### config.mk
export PLATFORM = ihp-sg13g2
export DESIGN_NAME = mux16_rr_scheduler_flat
export DESIGN_NICKNAME = d
export VERILOG_FILES = /design/src/rtl/mux16_rr_scheduler_pkg.sv /design/src/rtl/mux16_rr_scheduler_if.sv /design/src/rtl/mux16_rr_scheduler_rr_pick16.sv /design/src/rtl/mux16_rr_scheduler.sv /design/src/flat_wrapper.sv
export SDC_FILE = /design/constraint.sdc
export NUM_CORES = 1
export LEC_CHECK = 0
export BUFFER_PORTS_ARGS = -buffer_cell sg13g2_buf_1
export CAP_MARGIN = 0
export CELL_PAD_IN_SITES_DETAIL_PLACEMENT = 1
export CELL_PAD_IN_SITES_GLOBAL_PLACEMENT = 1
export CORE_UTILIZATION = 45
export DETAILED_ROUTE_END_ITERATION = 8
export GPL_TIMING_DRIVEN = 0
export PLACE_DENSITY_LB_ADDON = 0.15
export SETUP_SLACK_MARGIN = 0.1
export SYNTH_ARGS = -nofsm -noshare
export SYNTH_HDL_FRONTEND = slang
export SYNTH_HIERARCHICAL = 1
export SYNTH_SLANG_ARGS = --single-unit
### constraint.sdc
create_clock -name clk -period 6.1 [get_ports clk]
set_input_delay 1.22 -clock clk [delete_from_list [all_inputs] [get_ports clk]]
set_output_delay 1.22 -clock clk [all_outputs]
set_load 0.03 [all_outputs]
### src/rtl/mux16_rr_scheduler_pkg.sv
// Shared types and helpers for the 16-way round-robin mux scheduler.
// Imported by the interface, the picker and the top.
package mux16_sched_pkg;

  localparam int N_REQ = 16;
  localparam int SEL_W = 4;

  typedef enum logic {
    IDLE  = 1'b0,
    GRANT = 1'b1
  } state_t;

  function automatic logic [N_REQ-1:0] onehot16(
    input logic [SEL_W-1:0] s
  );
    logic [N_REQ-1:0] v;
    v    = '0;
    v[s] = 1'b1;
    return v;
  endfunction

endpackage

### src/rtl/mux16_rr_scheduler_if.sv
// Requester-bank / mux-select bundle of the scheduler.
// master drives req, slave (the scheduler) drives the select side.
interface mux16_rr_scheduler_if;
  import mux16_sched_pkg::*;

  logic [N_REQ-1:0] req;
  logic [SEL_W-1:0] sel;
  logic             sel_valid;
  logic [N_REQ-1:0] grant;

  modport master (
    output req,
    input  sel,
    input  sel_valid,
    input  grant
  );

  modport slave (
    input  req,
    output sel,
    output sel_valid,
    output grant
  );

endinterface

### src/rtl/mux16_rr_scheduler_rr_pick16.sv
// Combinational round-robin picker: first set req bit at or after ptr,
// wrapping 15 -> 0.
module rr_pick16
  import mux16_sched_pkg::*;
(
  input  logic [N_REQ-1:0] req,
  input  logic [SEL_W-1:0] ptr,
  output logic [SEL_W-1:0] idx,
  output logic             any
);

  logic [2*N_REQ-1:0] dbl;
  logic [N_REQ-1:0]   rot;
  logic [SEL_W-1:0]   off;

  // Rotate so ptr lands at bit 0, take lowest set bit, undo rotation.
  always_comb begin
    dbl = {req, req} >> ptr;
    rot = dbl[N_REQ-1:0];
    off = '0;
    for (int i = N_REQ - 1; i >= 0; i--) begin
      if (rot[i]) off = SEL_W'(i);
    end
    idx = off + ptr;
    any = |req;
  end

endmodule

### src/rtl/mux16_rr_scheduler.sv
// Round-robin owner of a shared 16:1 mux select with bounded bursts
// and early release; all outputs registered.
module mux16_rr_scheduler
  import mux16_sched_pkg::*;
#(
  parameter int BURST_LEN = 4,
  parameter int CNT_W     = 4
) (
  input  logic               clk,
  input  logic               rst,
  mux16_rr_scheduler_if.slave bus
);

  state_t           state_q, state_d;
  logic [SEL_W-1:0] ptr_q, ptr_d;
  logic [CNT_W-1:0] cnt_q, cnt_d;
  logic [SEL_W-1:0] sel_q, sel_d;
  logic             sel_valid_q, sel_valid_d;
  logic [N_REQ-1:0] grant_q, grant_d;

  logic [SEL_W-1:0] pick_idx;
  logic             pick_any;
  logic             term;

  rr_pick16 u_pick (
    .req (bus.req),
    .ptr (ptr_q),
    .idx (pick_idx),
    .any (pick_any)
  );

  // Burst ends on the last allowed cycle or when the owner lets go.
  assign term = (cnt_q == CNT_W'(BURST_LEN - 1)) | ~bus.req[sel_q];

  // State register plus registered outputs; reset aborts any burst.
  always_ff @(posedge clk or posedge rst) begin
    if (rst) begin
      state_q     <= IDLE;
      ptr_q       <= '0;
      cnt_q       <= '0;
      sel_q       <= '0;
      sel_valid_q <= 1'b0;
      grant_q     <= '0;
    end else begin
      state_q     <= state_d;
      ptr_q       <= ptr_d;
      cnt_q       <= cnt_d;
      sel_q       <= sel_d;
      sel_valid_q <= sel_valid_d;
      grant_q     <= grant_d;
    end
  end

  // Next state: arbitrate from IDLE or at burst end, else count.
  always_comb begin
    state_d = state_q;
    ptr_d   = ptr_q;
    cnt_d   = cnt_q;
    sel_d   = sel_q;
    unique case (state_q)
      IDLE: begin
        if (pick_any) begin
          state_d = GRANT;
          sel_d   = pick_idx;
          cnt_d   = '0;
          ptr_d   = pick_idx + SEL_W'(1);
        end
      end
      GRANT: begin
        if (!term) begin
          cnt_d = cnt_q + CNT_W'(1);
        end else if (pick_any) begin
          sel_d = pick_idx;
          cnt_d = '0;
          ptr_d = pick_idx + SEL_W'(1);
        end else begin
          state_d = IDLE;
        end
      end
      default: state_d = IDLE;
    endcase
  end

  // Outputs for the coming cycle; sel is kept as-is when going idle.
  always_comb begin
    sel_valid_d = (state_d == GRANT);
    grant_d     = sel_valid_d ? onehot16(sel_d) : '0;
  end

  assign bus.sel       = sel_q;
  assign bus.sel_valid = sel_valid_q;
  assign bus.grant     = grant_q;

endmodule

### src/flat_wrapper.sv
// flat-port wrapper written by rule: the top's interface ports become plain ports
module mux16_rr_scheduler_flat import mux16_sched_pkg::*;
#(
  parameter int BURST_LEN = 4,
  parameter int CNT_W     = 4
)
  (clk, rst, bus_req, bus_sel, bus_sel_valid, bus_grant);
  mux16_rr_scheduler_if bus_i ();
  input  logic clk;
  input  logic rst;
  input wire logic [$bits(bus_i.req)-1:0] bus_req;
  output wire logic [$bits(bus_i.sel)-1:0] bus_sel;
  output wire logic [$bits(bus_i.sel_valid)-1:0] bus_sel_valid;
  output wire logic [$bits(bus_i.grant)-1:0] bus_grant;
  assign bus_i.req = bus_req;
  assign bus_sel = bus_i.sel;
  assign bus_sel_valid = bus_i.sel_valid;
  assign bus_grant = bus_i.grant;
  mux16_rr_scheduler #(.BURST_LEN(BURST_LEN), .CNT_W(CNT_W)) u_core (.clk(clk), .rst(rst), .bus(bus_i));
endmodule
### ihp-sg13g2_excerpts/config.mk
# Excerpt of ihp-sg13g2/config.mk
# A value set with ?= is a default, which the design's own settings replace.
export DONT_USE_CELLS += \
sg13g2_lgcp_1 \
sg13g2_sighold \
sg13g2_slgcp_1 \
sg13g2_dfrbp_2
export IO_PLACER_V ?= Metal2
export IO_PLACER_H ?= Metal3
export MIN_ROUTING_LAYER    ?= Metal2
export MAX_ROUTING_LAYER    ?= Metal5
### ihp-sg13g2_excerpts/tech.lef
# Excerpt of ihp-sg13g2/lef/sg13g2_tech.lef
LAYER Metal1
  TYPE ROUTING ;
  DIRECTION HORIZONTAL ;
  PITCH 0.42 ;
  WIDTH 0.16 ;
END Metal1
LAYER Metal2
  TYPE ROUTING ;
  DIRECTION VERTICAL ;
  PITCH 0.48 ;
  WIDTH 0.20 ;
END Metal2
LAYER Metal3
  TYPE ROUTING ;
  DIRECTION HORIZONTAL ;
  PITCH 0.42 ;
  WIDTH 0.20 ;
END Metal3
LAYER Metal4
  TYPE ROUTING ;
  DIRECTION VERTICAL ;
  PITCH 0.48 ;
  WIDTH 0.20 ;
END Metal4
LAYER Metal5
  TYPE ROUTING ;
  DIRECTION HORIZONTAL ;
  PITCH 0.42 ;
  WIDTH 0.20 ;
END Metal5
# Excerpt of ihp-sg13g2/lef/sg13g2_stdcell.lef
SITE CoreSite
  CLASS CORE ;
  SIZE 0.48 BY 3.78 ;
END CoreSite
### ihp-sg13g2_excerpts/setRC.tcl
# Excerpt of ihp-sg13g2/setRC.tcl
# Resistance in kohm and capacitance in pF, per um of wire. Final timing uses extracted values instead.
set_layer_rc -layer Metal2 -resistance 2.53519E-03 -capacitance 1.69121E-04
set_layer_rc -layer Metal3 -resistance 1.54329E-03 -capacitance 1.82832E-04
set_layer_rc -layer Metal4 -resistance 6.31424E-04 -capacitance 1.66454E-04
set_layer_rc -layer Metal5 -resistance 6.84051E-04 -capacitance 8.57431E-05
set_wire_rc -signal -resistance 2.07259E-03 -capacitance 1.73072E-04
set_wire_rc -clock -resistance 2.48603E-03 -capacitance 1.44812E-04
### ihp-sg13g2_excerpts/cells.lib
/* Parts of the Liberty data used for synthesis and timing (excerpt, values as in the source).
   Cells: for some kinds of gate, the type with the most instances after synthesis (run 1). Some
   cells of the worst setup path after layout (run 1) are included. Some of that path's arcs have
   their delay table, in full. Of an arc's conditions, only those that set its delay on the path are
   kept. The other tables are samples, cut to their first index points. Everything else is left out.
   */
/* ihp-sg13g2/lib/sg13g2_stdcell_typ_1p20V_25C.lib */
library (sg13g2_stdcell_typ_1p20V_25C) {
  delay_model : table_lookup;
  capacitive_load_unit (1,pf);
  leakage_power_unit : "1pW";
  time_unit : "1ns";
  voltage_unit : "1V";
  input_threshold_pct_fall : 50;
  input_threshold_pct_rise : 50;
  nom_temperature : 25;
  nom_voltage : 1.2;
  output_threshold_pct_fall : 50;
  output_threshold_pct_rise : 50;
  slew_lower_threshold_pct_fall : 20;
  slew_lower_threshold_pct_rise : 20;
  slew_upper_threshold_pct_fall : 80;
  slew_upper_threshold_pct_rise : 80;
  operating_conditions (sg13g2_stdcell_typ_1p20V_25C) {
    process : 1;
    temperature : 25;
    voltage : 1.2;
  }
  lu_table_template (TIMING_DELAY_7x7ds1) {
    variable_1 : input_net_transition;
    variable_2 : total_output_net_capacitance;
  }
  power_lut_template (passive_POWER_7x1ds1) {
    variable_1 : input_transition_time;
  }
  cell (sg13g2_a21oi_1) {
    area : 9.072;
    cell_leakage_power : 114.477;
    pin (Y) {
      direction : "output";
      function : "!((A1*A2)+B1)";
    }
    pin (A1) {
      direction : "input";
      capacitance : 0.00301392;
      rise_capacitance : 0.00298592;
      fall_capacitance : 0.00304192;
    }
    pin (A2) {
      direction : "input";
      capacitance : 0.00304949;
      rise_capacitance : 0.00309582;
      fall_capacitance : 0.00300316;
    }
    pin (B1) {
      direction : "input";
      capacitance : 0.00287829;
      rise_capacitance : 0.0029488;
      fall_capacitance : 0.00280779;
    }
  }
  cell (sg13g2_a221oi_1) {
    area : 14.5152;
    pin (Y) {
      direction : "output";
      function : "!((A1*A2)+(B1*B2)+C1)";
      timing () {
        related_pin : "A2";
        timing_sense : negative_unate;
        timing_type : combinational;
        when : "(A1 * B1 * !B2 * !C1)";
        cell_rise (TIMING_DELAY_7x7ds1) {
          index_1 ("0.0186, 0.0966, 0.174, 0.3294, 0.6408, 1.263, 2.5074");
          index_2 ("0.001, 0.0234, 0.039, 0.0648, 0.108, 0.18, 0.3");
          values ( \
            "0.118621, 0.318279, 0.455509, 0.682144, 1.06126, 1.69295, 2.74547", \
            "0.148888, 0.349803, 0.48724, 0.714417, 1.09371, 1.72585, 2.77782", \
            "0.16945, 0.373222, 0.510878, 0.738071, 1.11769, 1.74922, 2.80309", \
            "0.200227, 0.415539, 0.554807, 0.782205, 1.16219, 1.79458, 2.84683", \
            "0.241427, 0.486626, 0.633852, 0.867223, 1.24912, 1.88153, 2.93511", \
            "0.2868, 0.592015, 0.759565, 1.01333, 1.41199, 2.05194, 3.10514", \
            "0.339234, 0.742133, 0.949066, 1.24206, 1.68704, 2.36914, 3.44898" \
          );
        }
      }
    }
    pin (A1) {
      direction : "input";
      capacitance : 0.00296655;
      rise_capacitance : 0.00294125;
      fall_capacitance : 0.00299185;
    }
    pin (A2) {
      direction : "input";
      capacitance : 0.00300247;
      rise_capacitance : 0.00305076;
      fall_capacitance : 0.00295419;
    }
    pin (B1) {
      direction : "input";
      capacitance : 0.00292453;
      rise_capacitance : 0.00291621;
      fall_capacitance : 0.00293285;
    }
    pin (B2) {
      direction : "input";
      capacitance : 0.00302059;
      rise_capacitance : 0.00308525;
      fall_capacitance : 0.00295594;
    }
    pin (C1) {
      direction : "input";
      capacitance : 0.0028559;
      rise_capacitance : 0.00293337;
      fall_capacitance : 0.00277843;
    }
  }
  cell (sg13g2_dfrbpq_1) {
    area : 48.9888;
    cell_leakage_power : 510.516;
    pin (Q) {
      direction : "output";
      function : "IQ";
    }
    pin (CLK) {
      direction : "input";
      capacitance : 0.00276968;
      rise_capacitance : 0.00296935;
      fall_capacitance : 0.00253673;
      internal_power () {
        rise_power (passive_POWER_7x1ds1) {
          index_1 ("0.0186, 0.0966, 0.174");
          values ( \
            "0.0110468, 0.0106605, 0.0106869" \
          );
        }
      }
    }
    pin (D) {
      direction : "input";
      capacitance : 0.00141962;
      rise_capacitance : 0.00140953;
      fall_capacitance : 0.00142972;
    }
    pin (RESET_B) {
      direction : "input";
      capacitance : 0.00508666;
      rise_capacitance : 0.00509659;
      fall_capacitance : 0.00507838;
    }
    ff (IQ,IQN) {
      clear : "RESET_B'";
      clocked_on : "CLK";
      next_state : "D";
    }
  }
  cell (sg13g2_mux2_1) {
    area : 18.144;
    cell_leakage_power : 246.339;
    pin (X) {
      direction : "output";
      function : "(!S*A0)+(S*A1)";
    }
    pin (A0) {
      direction : "input";
      capacitance : 0.00278055;
      rise_capacitance : 0.00282301;
      fall_capacitance : 0.00273808;
    }
    pin (A1) {
      direction : "input";
      capacitance : 0.00288461;
      rise_capacitance : 0.0029269;
      fall_capacitance : 0.00284232;
    }
    pin (S) {
      direction : "input";
      capacitance : 0.00505031;
      rise_capacitance : 0.00509659;
      fall_capacitance : 0.00500403;
    }
  }
  cell (sg13g2_nor2_1) {
    area : 7.2576;
    cell_leakage_power : 82.9235;
    pin (Y) {
      direction : "output";
      function : "!(A+B)";
      timing () {
        related_pin : "B";
        timing_sense : negative_unate;
        timing_type : combinational;
        cell_rise (TIMING_DELAY_7x7ds1) {
          index_1 ("0.0186, 0.0966, 0.174, 0.3294, 0.6408, 1.263, 2.5074");
          index_2 ("0.001, 0.0234, 0.039, 0.0648, 0.108, 0.18, 0.3");
          values ( \
            "0.0354437, 0.167884, 0.257977, 0.406183, 0.654438, 1.06774, 1.75696", \
            "0.0583183, 0.203188, 0.293381, 0.442158, 0.690831, 1.10461, 1.79402", \
            "0.0706742, 0.236449, 0.327929, 0.476635, 0.725244, 1.14, 1.82824", \
            "0.0875366, 0.294866, 0.395804, 0.54924, 0.798443, 1.21217, 1.90141", \
            "0.110238, 0.382659, 0.507416, 0.682432, 0.944948, 1.36212, 2.05097", \
            "0.139966, 0.503209, 0.664244, 0.885028, 1.19355, 1.64636, 2.34522", \
            "0.178398, 0.659607, 0.878351, 1.16965, 1.5666, 2.11326, 2.89652" \
          );
        }
      }
    }
    pin (A) {
      direction : "input";
      capacitance : 0.00304068;
      rise_capacitance : 0.00301218;
      fall_capacitance : 0.00306918;
    }
    pin (B) {
      direction : "input";
      capacitance : 0.00291906;
      rise_capacitance : 0.00299277;
      fall_capacitance : 0.00284534;
    }
  }
}
# == Yosys cells after proc, flatten, opt, wreduce, memory -nomap -nowiden ==
# Cells that the tools add are included.
# word_totals
out_inout_bits,21
wordCells,52
inputBits,18
register_bits,29
# op_classes
n_mux,33
n_reduce_logical,2
n_eq_ne,2
shift,1
addsub,3
n_bitwise,3
n_lt_le_gt_ge,3
# ops
operator,count
2-to-1 mux 4 bit,22
>> shifter 32 x 4 -> 16 bit,1
case mux 4 bit (2 select lines),3
2-to-1 mux 16 bit,1
OR reduction 16 bit,1
< comparator 4 x 5 -> 1 bit (second input constant),2
adder 4 x 1 -> 4 bit (second input constant),2
adder 4 bit,1
binary-select mux 1 bit (select 4 bit),1
demux 1 bit (select 4 bit),1
== test 4 x 2 -> 1 bit (second input constant),1
greater-or-equal comparator 4 x 1 -> 1 bit (second input constant),1
2-to-1 mux 1 bit,4
!= test 2 bit (second input constant),1
inverter 1 bit,2
case mux 1 bit (2 select lines),1
logical AND 1 bit,1
OR 1 bit,1

# == Longest topological paths before layout ==
# Gate-level depths: netlist (run 1).
# logic_depth
word_depth,26
depth_mapped,16
mapped_depth_nobuf,13

# == Hierarchy ==
# Netlist (run 1), hierarchy kept.
# by_module_without_submodules
mod,cells_each,seq_area_each_um2,instances,area_each_um2
mux16_rr_scheduler,174,1420.7,1,3220.5
rr_pick16,139,0.0,1,2423.9

# == Worst setup path after synthesis (run 1) ==
# No wires, ideal clock.
# synth_path
path_type,input -> register
startpoint,in bus_req[1]
endpoint,reg u_core.grant_q[13] (netlist: u_core/bus.grant[13])
stages,12
arrival_ns,2.997
required_ns,5.982
path_buffers,0
setup_time_ns,0.118
path_slack_ns,2.985
path_cell_list,mux4_1 -> mux2_1 -> a221oi_1 -> nor2b_1 -> o21ai_1 -> a221oi_1 -> nor3_1 -> nor4_2 -> xnor2_1 -> nand3_1 -> nor2_1 -> mux2_1
# synth_via
elab_chain_len,26
word_cells_on_any_way,35
cone_classes,add/sub (1); order compare (2); shift (1); mux (27); bitwise (2); reduce/logical (2)
# synth_rtl
item,line,rtl
start: declaration,flat_wrapper.sv:11,input wire logic [$bits(bus_i.req)-1:0] bus_req;
>> shifter 32 x 4 -> 16 bit (*),mux16_rr_scheduler_rr_pick16.sv:18,"dbl = {req, req} >> ptr;"
2-to-1 mux 4 bit (15 in a row),mux16_rr_scheduler_rr_pick16.sv:22,if (rot[i]) off = SEL_W'(i);
2-to-1 mux 4 bit (*),mux16_rr_scheduler_rr_pick16.sv:22,
adder 4 bit (*),mux16_rr_scheduler_rr_pick16.sv:24,idx = off + ptr;
via u_core.pick_idx[3],mux16_rr_scheduler.sv:21,logic [SEL_W-1:0] pick_idx;
2-to-1 mux 4 bit (*),"mux16_rr_scheduler.sv:62, mux16_rr_scheduler.sv:72",
2-to-1 mux 4 bit,mux16_rr_scheduler.sv:70,if (!term) begin
case mux 4 bit (2 select lines) (*),mux16_rr_scheduler.sv:60,unique case (state_q)
< comparator 4 x 5 -> 1 bit (implied by the code) or greater-or-equal comparator 4 x 1 -> 1 bit (tied branches),mux16_rr_scheduler_pkg.sv:18,v[s] = 1'b1;
logical AND 1 bit (implied by the code),mux16_rr_scheduler_pkg.sv:18,
2-to-1 mux 1 bit (implied by the code),mux16_rr_scheduler_pkg.sv:18,
demux 1 bit (select 4 bit) (*),mux16_rr_scheduler_pkg.sv:18,
2-to-1 mux 16 bit (*),mux16_rr_scheduler.sv:87,grant_d = sel_valid_d ? onehot16(sel_d) : '0;
via u_core.grant_d[13],mux16_rr_scheduler.sv:19,"logic [N_REQ-1:0] grant_q, grant_d;"
end signal: assignment,mux16_rr_scheduler.sv:50,grant_q <= grant_d;
end: declaration,mux16_rr_scheduler.sv:19,
# The timed path passes the listed nets; every way through them passes the cells marked *. The select of a mux whose other input is x is not followed.
# A chain may end at the register's enable or synchronous reset.

# == Worst setup path in the final report (run 1) ==
# layout_path
startpoint,in bus_req[1]
endpoint,reg u_core.grant_q[14] (netlist: u_core/bus.grant[14])
# The elaborated chain is that of the path after synthesis.

# == The excerpt's cells in the synthesized netlist (run 1) ==
# synth_cells_by_type
cell,count,total_area_um2
nor2_1,43,312.1
mux2_1,37,671.3
dfrbpq_1,29,1420.7
a21oi_1,17,154.2
a221oi_1,10,145.2
types not in the excerpt (30),177,2941.0
all cells,313,5644.4

# == Worst setup path after layout (run 1), arc by arc ==
# Loads are pin plus wire capacitance. Wire resistance can move a delay away from a plain table lookup.
# layout_path_start
path_type,input -> register
input_arrival_ns,1.2200
# layout_arcs
cell,pins,edge_in_out,input_wire_delay_ns,input_transition_ns,output_load_pF,cell_delay_ns
buf_1,A -> X,fall -> fall,0.0000,0.0001,0.0404,0.1370
mux4_1,A3 -> X,fall -> fall,0.0011,0.1296,0.0091,0.2419
mux2_1,A1 -> X,fall -> fall,0.0001,0.0555,0.0054,0.1269
a221oi_1,B1 -> Y,fall -> rise,0.0001,0.0415,0.0141,0.2209
nor2b_1,B_N -> Y,rise -> rise,0.0002,0.2340,0.0048,0.1609
o21ai_1,B1 -> Y,rise -> fall,0.0000,0.0629,0.0106,0.0876
a221oi_1,A2 -> Y,fall -> rise,0.0001,0.0815,0.0233,0.3428
nor3_1,A -> Y,rise -> fall,0.0002,0.3449,0.0065,0.1329
nor4_2,B -> Y,fall -> rise,0.0000,0.0912,0.0136,0.2061
xnor2_1,A -> Y,rise -> rise,0.0003,0.1734,0.0405,0.3451
nand3_1,C -> Y,rise -> fall,0.0008,0.3544,0.0232,0.2996
nor2_1,B -> Y,fall -> rise,0.0002,0.2556,0.0050,0.1126
mux2_1,A1 -> X,rise -> rise,0.0000,0.0944,0.0032,0.1132
# layout_capture
arrival_ns,3.7508
required_ns,6.2065
path_slack_ns,2.4556

==> reports/results.txt, run 1 <==
fill count - 824
Worst Max-Slew Pin Slew - 354.4 ps
initial antenna violation count - 0
core area - 12,210 µm²
critical path data required time - 6210 ps
Min-Delay Endpoint - u_core/ptr_q[2]$_DFFE_PP0P_
Tot GR Track Use - 8.389%
register bit total from synthesis - 29
WP data arrival - 3750 ps
Synth area leader - dfrbpq_1
largest net degree at the start of global routing - 9
synth warn - 5
via count - 2,678
Residual DRC - 0
FF-to-FF path depth - 15
Hold Path Class - reg -> reg
first-pass GRT wire length - 20.34 mm
Synth Instances - 313
IO Count - 39
CTS H-tree lvls - 3
post-CTS sizing - 0
vias per std cell - 6.992
Setup crit end kind - flop
final period demand of the worst path - 3644 ps
Max clock buf depth - 2
maximum clock frequency - 0.2744 GHz
fraction of final layout cells sized beyond drive strength 1 - 10.70%
Yosys top cell area share - 25.17%
Crit Path Max Fanout - 8
RSZ-0062 raised after global routing - no
outcome - finished clean
CTS tree - built
Synth Cell Area - 5645 µm²
CP Launch Type - primary input
Die Ht - 147.0 µm
starting density of the core - 46.24%
Most used DFF post-synth - dfrbpq_1
Setup-failing EPs final - 0
synth cell count leaders - 43 x nor2_1, 37 x mux2_1, 29 x dfrbpq_1, 29 x mux4_1, 17 x a21oi_1
final period utilization - 59.74%
Final nets - 400
clock-pin slew on the worst setup and hold paths - 40 ps
hold_sp - u_core/ptr_q[2]$_DFFE_PP0P_
Cell Rows - 29
Avg Cell Area, Syn - 18.03 µm²
DRT Pass-1 Iters - 4
Syn-to-layout area delta - 10.06%
max_slew headroom - 85.87%
Worst Hold Path Cells - 1
number of routed nets with antenna violations - 0
Netlist cell types - 35
cts bufs inserted - 9
Crit Reg-Reg Startpoint - u_core/ptr_q[3]$_DFFE_PP0P_
min setup slack post-route - 2456 ps
HPWL Detailed - 10.30 mm
clk root buf - buf_4
hold_buf cts - 0
Clock Latency Late Sink - 220 ps
R2R Setup Slk - 2640 ps
Detailed Route WL - 12.75 mm
Worst Clk Skew - 6.656 ps
max-slew violations - 0
Max Cap Violations - 0
WS Path Type - in -> reg
clk sink count - 29
Setup WS pre-CTS - 2218 ps
Post-CTS Setup Inserts - 0
max-fanout violation count - 0
number of global-route vias before repair - 2,910
DR WL/cell - 33.29 µm
GRT overflow - 0
DRT iter0 DRCs - 160
FF-to-FF End - u_core/bus.grant[14]$_DFF_PP0_
antenna cells - 0
most common cell in the netlist - nor2_1
syn_nets - 331
routability congestion estimate - 0.4842
Setup TNS Final - 0 ps
n_taps - 0
I/O Buffers - 38
endpoints failing hold - 0
sequential area share after synthesis - 25.17%
top area cells in the synthesized netlist - dfrbpq_1 25%, mux4_1 20%, mux2_1 12%
Die Wd - 147.0 µm
die footprint - 21,610 µm²
[sequential cells by signal (all words and copies together), names as in the netlist]
signal and flops:
u_core/bus.grant 16, u_core/bus.sel_valid 1, u_core/bus.sel 4, u_core/ptr_q 4, u_core/cnt_q 4
[logic make-up after synthesis]
| logic type | count (synthesis) | synth area share (%) |
|---|---|---|
| AOI/OAI and AO/OA | 44 | 8.419 |
| muxes | 68 | 32.18 |
| and+or+nand+nor | 129 | 20.15 |
| xor gates and xnor gates | 11 | 2.829 |
| buffers and inverters | 32 | 11.25 |
| DFF | 29 | 25.17 |
[stage by stage]
| stage | cells | utilization, % | hold slack (ps) | instance area (µm²) |
|---|---|---|---|---|
| floorplan | 313 | - | 319.1 | 5645 |
| global route | 383 | 50.89 | 361.0 | 6213 |
| global placement | 351 | 48.50 | 330.9 | 5920 |
| finish | 383 | 50.89 | 345.7 | 6213 |
| CTS | 383 | 50.89 | 346.4 | 6213 |
| detailed placement | 371 | 49.69 | 335.8 | 6066 |
[cell usage in the layout, fill, tap and decap left out, types with 7 or more instances in the layout]
cell       n
buf_1     59
nor2_1    43
mux2_1    37
mux4_1    29
dfrbpq_1  29
a21oi_1   17
nor3_1    14
buf_4     13
inv_1     13
nand2_1   13
nor2b_1   11
buf_8     10
nand2b_1  10
a221oi_1  10
xnor2_1   10
o21ai_1    9
nor4_1     7
[routing by layer]
metal / global-route usage [%] / vias up / wire [µm]
Metal5: 0 / - / 0
Metal4: 0.04273 / 0 / 299
Metal3: 13.14 / 58 / 5653
Metal2: 21.34 / 1260 / 6797
Metal1: - / 1360 / -
[critical path, stage by stage]
cell      delay, ps
buf_1           140
mux4_1          240
mux2_1          130
a221oi_1        220
nor2b_1         160
o21ai_1          90
a221oi_1        340
nor3_1          130
nor4_2          210
xnor2_1         350
nand3_1         300
nor2_1          110
mux2_1          110
[layout make-up]
type | instances | area, µm² | share of cell area (%)
multi-input combinational | 252 | 3589 | 57.77
sequential | 29 | 1421 | 22.87
buffer | 21 | 573.4 | 9.229
timing repair buffer | 58 | 420.9 | 6.776
clock buffer | 9 | 130.6 | 2.103
inverter | 11 | 61.69 | 0.9930
clock inverter | 3 | 16.33 | 0.2629
[worst max-delay path by stage]
stage,start,end,slack [ps],depth (start not counted)
detailed placement,bus_req[1],u_core/bus.grant[14]$_DFF_PP0_,2220,13
floorplan,bus_req[1],u_core/bus.grant[13]$_DFF_PP0_,2980,12
finish,bus_req[1],u_core/bus.grant[14]$_DFF_PP0_,2460,13
global route,bus_req[11],u_core/bus.grant[12]$_DFF_PP0_,2240,13
global placement,bus_req[1],u_core/bus.grant[13]$_DFF_PP0_,2360,13
CTS,bus_req[9],u_core/bus.grant[12]$_DFF_PP0_,2450,13
Power of run 1 is left out: the tool's default activity adds up to more than one toggle a clock period on the data nets, which glitch-free logic cannot reach.
==> inputs of run 2 (changes only) <==
--- a/config.mk
+++ b/config.mk
@@ -5,11 +5,12 @@
 export SDC_FILE = /design/constraint.sdc
 export NUM_CORES = 1
 export LEC_CHECK = 0
+export ABC_AREA = 1
 export BUFFER_PORTS_ARGS = -buffer_cell sg13g2_buf_1
 export CAP_MARGIN = 0
 export CELL_PAD_IN_SITES_DETAIL_PLACEMENT = 1
 export CELL_PAD_IN_SITES_GLOBAL_PLACEMENT = 1
-export CORE_UTILIZATION = 45
+export CORE_UTILIZATION = 41
 export DETAILED_ROUTE_END_ITERATION = 8
 export GPL_TIMING_DRIVEN = 0
 export PLACE_DENSITY_LB_ADDON = 0.15
==> constraint.sdc (replaced) <==
create_clock -name clk -period 3.12 [get_ports clk]
set_input_delay 0.624 -clock clk [delete_from_list [all_inputs] [get_ports clk]]
set_output_delay 0.624 -clock clk [all_outputs]
set_load 0.03 [all_outputs]
==> run 2 against run 1 <==
  * Final area down 11%
  * Routed wire length down 6.0%
  * Hold slack worse by 42 ps
  * Critical endpoint is now u_core/bus.grant[6]$_DFF_PP0_
  * Synthesized cell count up 24%
  * Clock skew down 0.52 ps
  * Largest cell class unchanged
==> reports/results.txt, run 2 <==
outcome - finished clean
Synth area leader - dfrbpq_1
CP Launch Type - flop
Crit path buffers/inverters - 7 (+6)
final period utilization - 88.13%
Top Metal Used - Metal4
largest net degree at the start of global routing - 9 (unchanged)
syn_nets - 405 (+22%)
wl on Metal2 - 6.158 mm (-9.4%)
synth cell count leaders - 95 x nand3_1, 83 x nand2_1, 31 x nand2_2
clk root buf - buf_4
Synth Instances - 387 (+24%)
Metal4 wire length - 243 µm (-19%)
min setup slack post-route - 370.3 ps (-2085 ps)
clock-pin slew on the worst setup and hold paths - 40 ps (about the same)
Metal3 WL - 5.582 mm (-1.3%)
top area cells in the synthesized netlist - dfrbpq_1 29%, nand3_1 18%, nand2_1 13%
Syn-to-layout area delta - 15.10%
largest delay contributor family on the critical path - simple AND/OR/NAND/NOR gates
DRT Pass-1 Iters - 4 (unchanged)
sequential area share after synthesis - 29.49% (+4.3 points)
HPWL Detailed - 9.916 mm (-3.8%)
Die Ht - 143.4 µm (-2.4%)
maximum clock frequency - 0.3637 GHz
GRT overflow - 0 (unchanged)
Yosys top cell area share - 29.49% (+4.3 points)
commonest non-fill, non-tap cell in the layout - nand3_1
n_taps - 0 (unchanged)
CP peak stage delay - 210 ps (-140 ps)
Worst Clk Skew - 6.141 ps (-0.5154 ps)
final period demand of the worst path - 2750 ps
Setup-failing EPs final - 0 (unchanged)
R2R Setup Slk - 370 ps (-2270 ps)
CTS H-tree lvls - 3 (unchanged)
Worst Max-Slew Pin Slew - 249.0 ps (-105.4 ps)
register bit total from synthesis - 29 (unchanged)
Tot GR Track Use - 8.282% (-0.11 points)
fraction of final layout cells sized beyond drive strength 1 - 17.27% (+6.6 points)
crit path to - u_core/bus.grant[6]$_DFF_PP0_
FF-to-FF path depth - 36 (+21)
number of global-route vias before repair - 3,075 (+5.7%)
Netlist cell types - 27 (-23%)
DR WL/cell - 25.55 µm (-23%)
Slowest-stage cell, CP - dfrbpq_2
Max Cap Violations - 0 (unchanged)
Avg Cell Area, Syn - 12.45 µm² (-31%)
Die Wd - 143.4 µm (-2.4%)
Synth Cell Area - 4817 µm² (-15%)
Setup WS pre-CTS - -150.2 ps (-2369 ps)
max-fanout violation count - 0 (unchanged)
die footprint - 20,560 µm² (-4.8%)
Largest register FFs - 16 (unchanged)
Detailed Route WL - 11.98 mm (-6.0%)
I/O Buffers - 38 (unchanged)
first-pass GRT wire length - 19.17 mm (-5.8%)
DRT iter0 DRCs - 138 (-14%)
CTS tree - built
Final Instance Area - 5545 µm² (-11%)
starting density of the core - 42.14% (-4.1 points)
number of routed nets with antenna violations - 0 (unchanged)
critical path data required time - 3210 ps (-3000 ps)
endpoints failing hold - 0 (unchanged)
Register Area - 1422 µm² (+0.13%)
max_slew headroom - 90.07% (+4.2 points)
core area - 11,430 µm² (-6.4%)
initial antenna violation count - 0 (unchanged)
Final nets - 486 (+22%)
Residual DRC - 0 (unchanged)
via count - 2,760 (+3.1%)
Setup crit end kind - flop
Crit Reg-Reg Startpoint - u_core/ptr_q[0]$_DFFE_PP0P_
Clock Latency Late Sink - 220 ps (about the same)
fill count - 900 (+9.2%)
cts bufs inserted - 9 (unchanged)
WP data arrival - 2840 ps (-910 ps)
Most used DFF post-synth - dfrbpq_1
FF-to-FF End - u_core/bus.grant[6]$_DFF_PP0_
critical path's most frequent cell - nand2_1
vias per std cell - 5.885 (-16%)
area of the multi-input gates - 2785 µm² (-22%)
RSZ-0062 raised after global routing - no
antenna cells - 0 (unchanged)
IO Count - 39 (unchanged)
most common cell in the netlist - nand3_1
clk sink count - 29 (unchanged)
Max clock buf depth - 2 (unchanged)
max-slew violations - 0 (unchanged)
critical path depth - 36 (+23)
routability congestion estimate - 0.5366 (+11%)
Hold Path Class - reg -> reg
synth warn - 5 (unchanged)
Cell Rows - 28 (-3.4%)
crit path from - u_core/ptr_q[0]$_DFFE_PP0P_
placed instance area - 5245 µm² (-14%)
WS Path Type - reg -> reg
Crit Path Max Fanout - 8 (unchanged)
most frequent cells in the layout - 95 x nand3_1, 82 x nand2_1, 61 x buf_1
[run 2: what timing repair did]
action / 4_1_cts / 5_1_grt
resized for setup: 3 / 12
endpoints found under the setup margin: 17 / 18
setup buffers: 1 / 10
pin swaps: 1 / 5
hold buffers: 0 / 0
[run 2: metal layers]
metal   track usage, %  vias to the layer above
Metal5               0                        -
Metal1               -                     1465
Metal4               0                        0
Metal2           19.12                     1256
Metal3           14.48                       39
[run 2: worst min path at each step]
| stage | start | end | slack, ps | cells past startpoint |
|---|---|---|---|---|
| finish | u_core/cnt_q[3]$_DFF_PP0_ | u_core/cnt_q[3]$_DFF_PP0_ | 300 | 1 |
| global placement | u_core/cnt_q[3]$_DFF_PP0_ | u_core/cnt_q[3]$_DFF_PP0_ | 270 | 1 |
| CTS | u_core/cnt_q[3]$_DFF_PP0_ | u_core/cnt_q[3]$_DFF_PP0_ | 300 | 1 |
| floorplan | u_core/cnt_q[3]$_DFF_PP0_ | u_core/cnt_q[3]$_DFF_PP0_ | 260 | 1 |
| detailed placement | u_core/cnt_q[3]$_DFF_PP0_ | u_core/cnt_q[3]$_DFF_PP0_ | 280 | 1 |
| global route | u_core/cnt_q[3]$_DFF_PP0_ | u_core/cnt_q[3]$_DFF_PP0_ | 330 | 1 |
[run 2: cell families (layout without fill, tap and decap cells)]
family,after synthesis,in the layout,synth area share (%)
xor gates and xnor gates,6,6,1.808
AOI/OAI and AO/OA,33,33,6.441
DFF,29,29,29.49
buffers and inverters,48,130,12.77
and+or+nand+nor,270,270,49.11
muxes,1,1,0.3766
[run 2: area by class of cell]
| type | instances | area share [%] |
|---|---|---|
| Clock buffer | 9 | 2.356 |
| Inverter | 32 | 4.025 |
| Timing Repair Buffer | 70 | 10.37 |
| Clock inverter | 3 | 0.2945 |
| Buffer | 16 | 7.068 |
| Multi-Input combinational cell | 310 | 50.23 |
| Sequential cell | 29 | 25.65 |
[run 2: metrics by stage]
step	cells	hold WS (ps)	TNS [ps]	utilization [%]
6_report	469	304.1	0	48.51
5_1_grt	469	330.1	0	48.51
4_1_cts	459	300.9	0	47.35
3_5_place_dp	446	282.8	-1405	45.89
3_3_place_gp	425	268.6	0	44.56
2_1_floorplan	387	257.5	0	-
[run 2: worst register-to-register path, delay by kind of cell, from the launching register on]
kind | cells | stage delay (ps)
buffers and inverters | 7 | 580
DFF | 1 | 210
and+or+nand+nor | 29 | 1820
Power of run 2 is left out for the same reason.
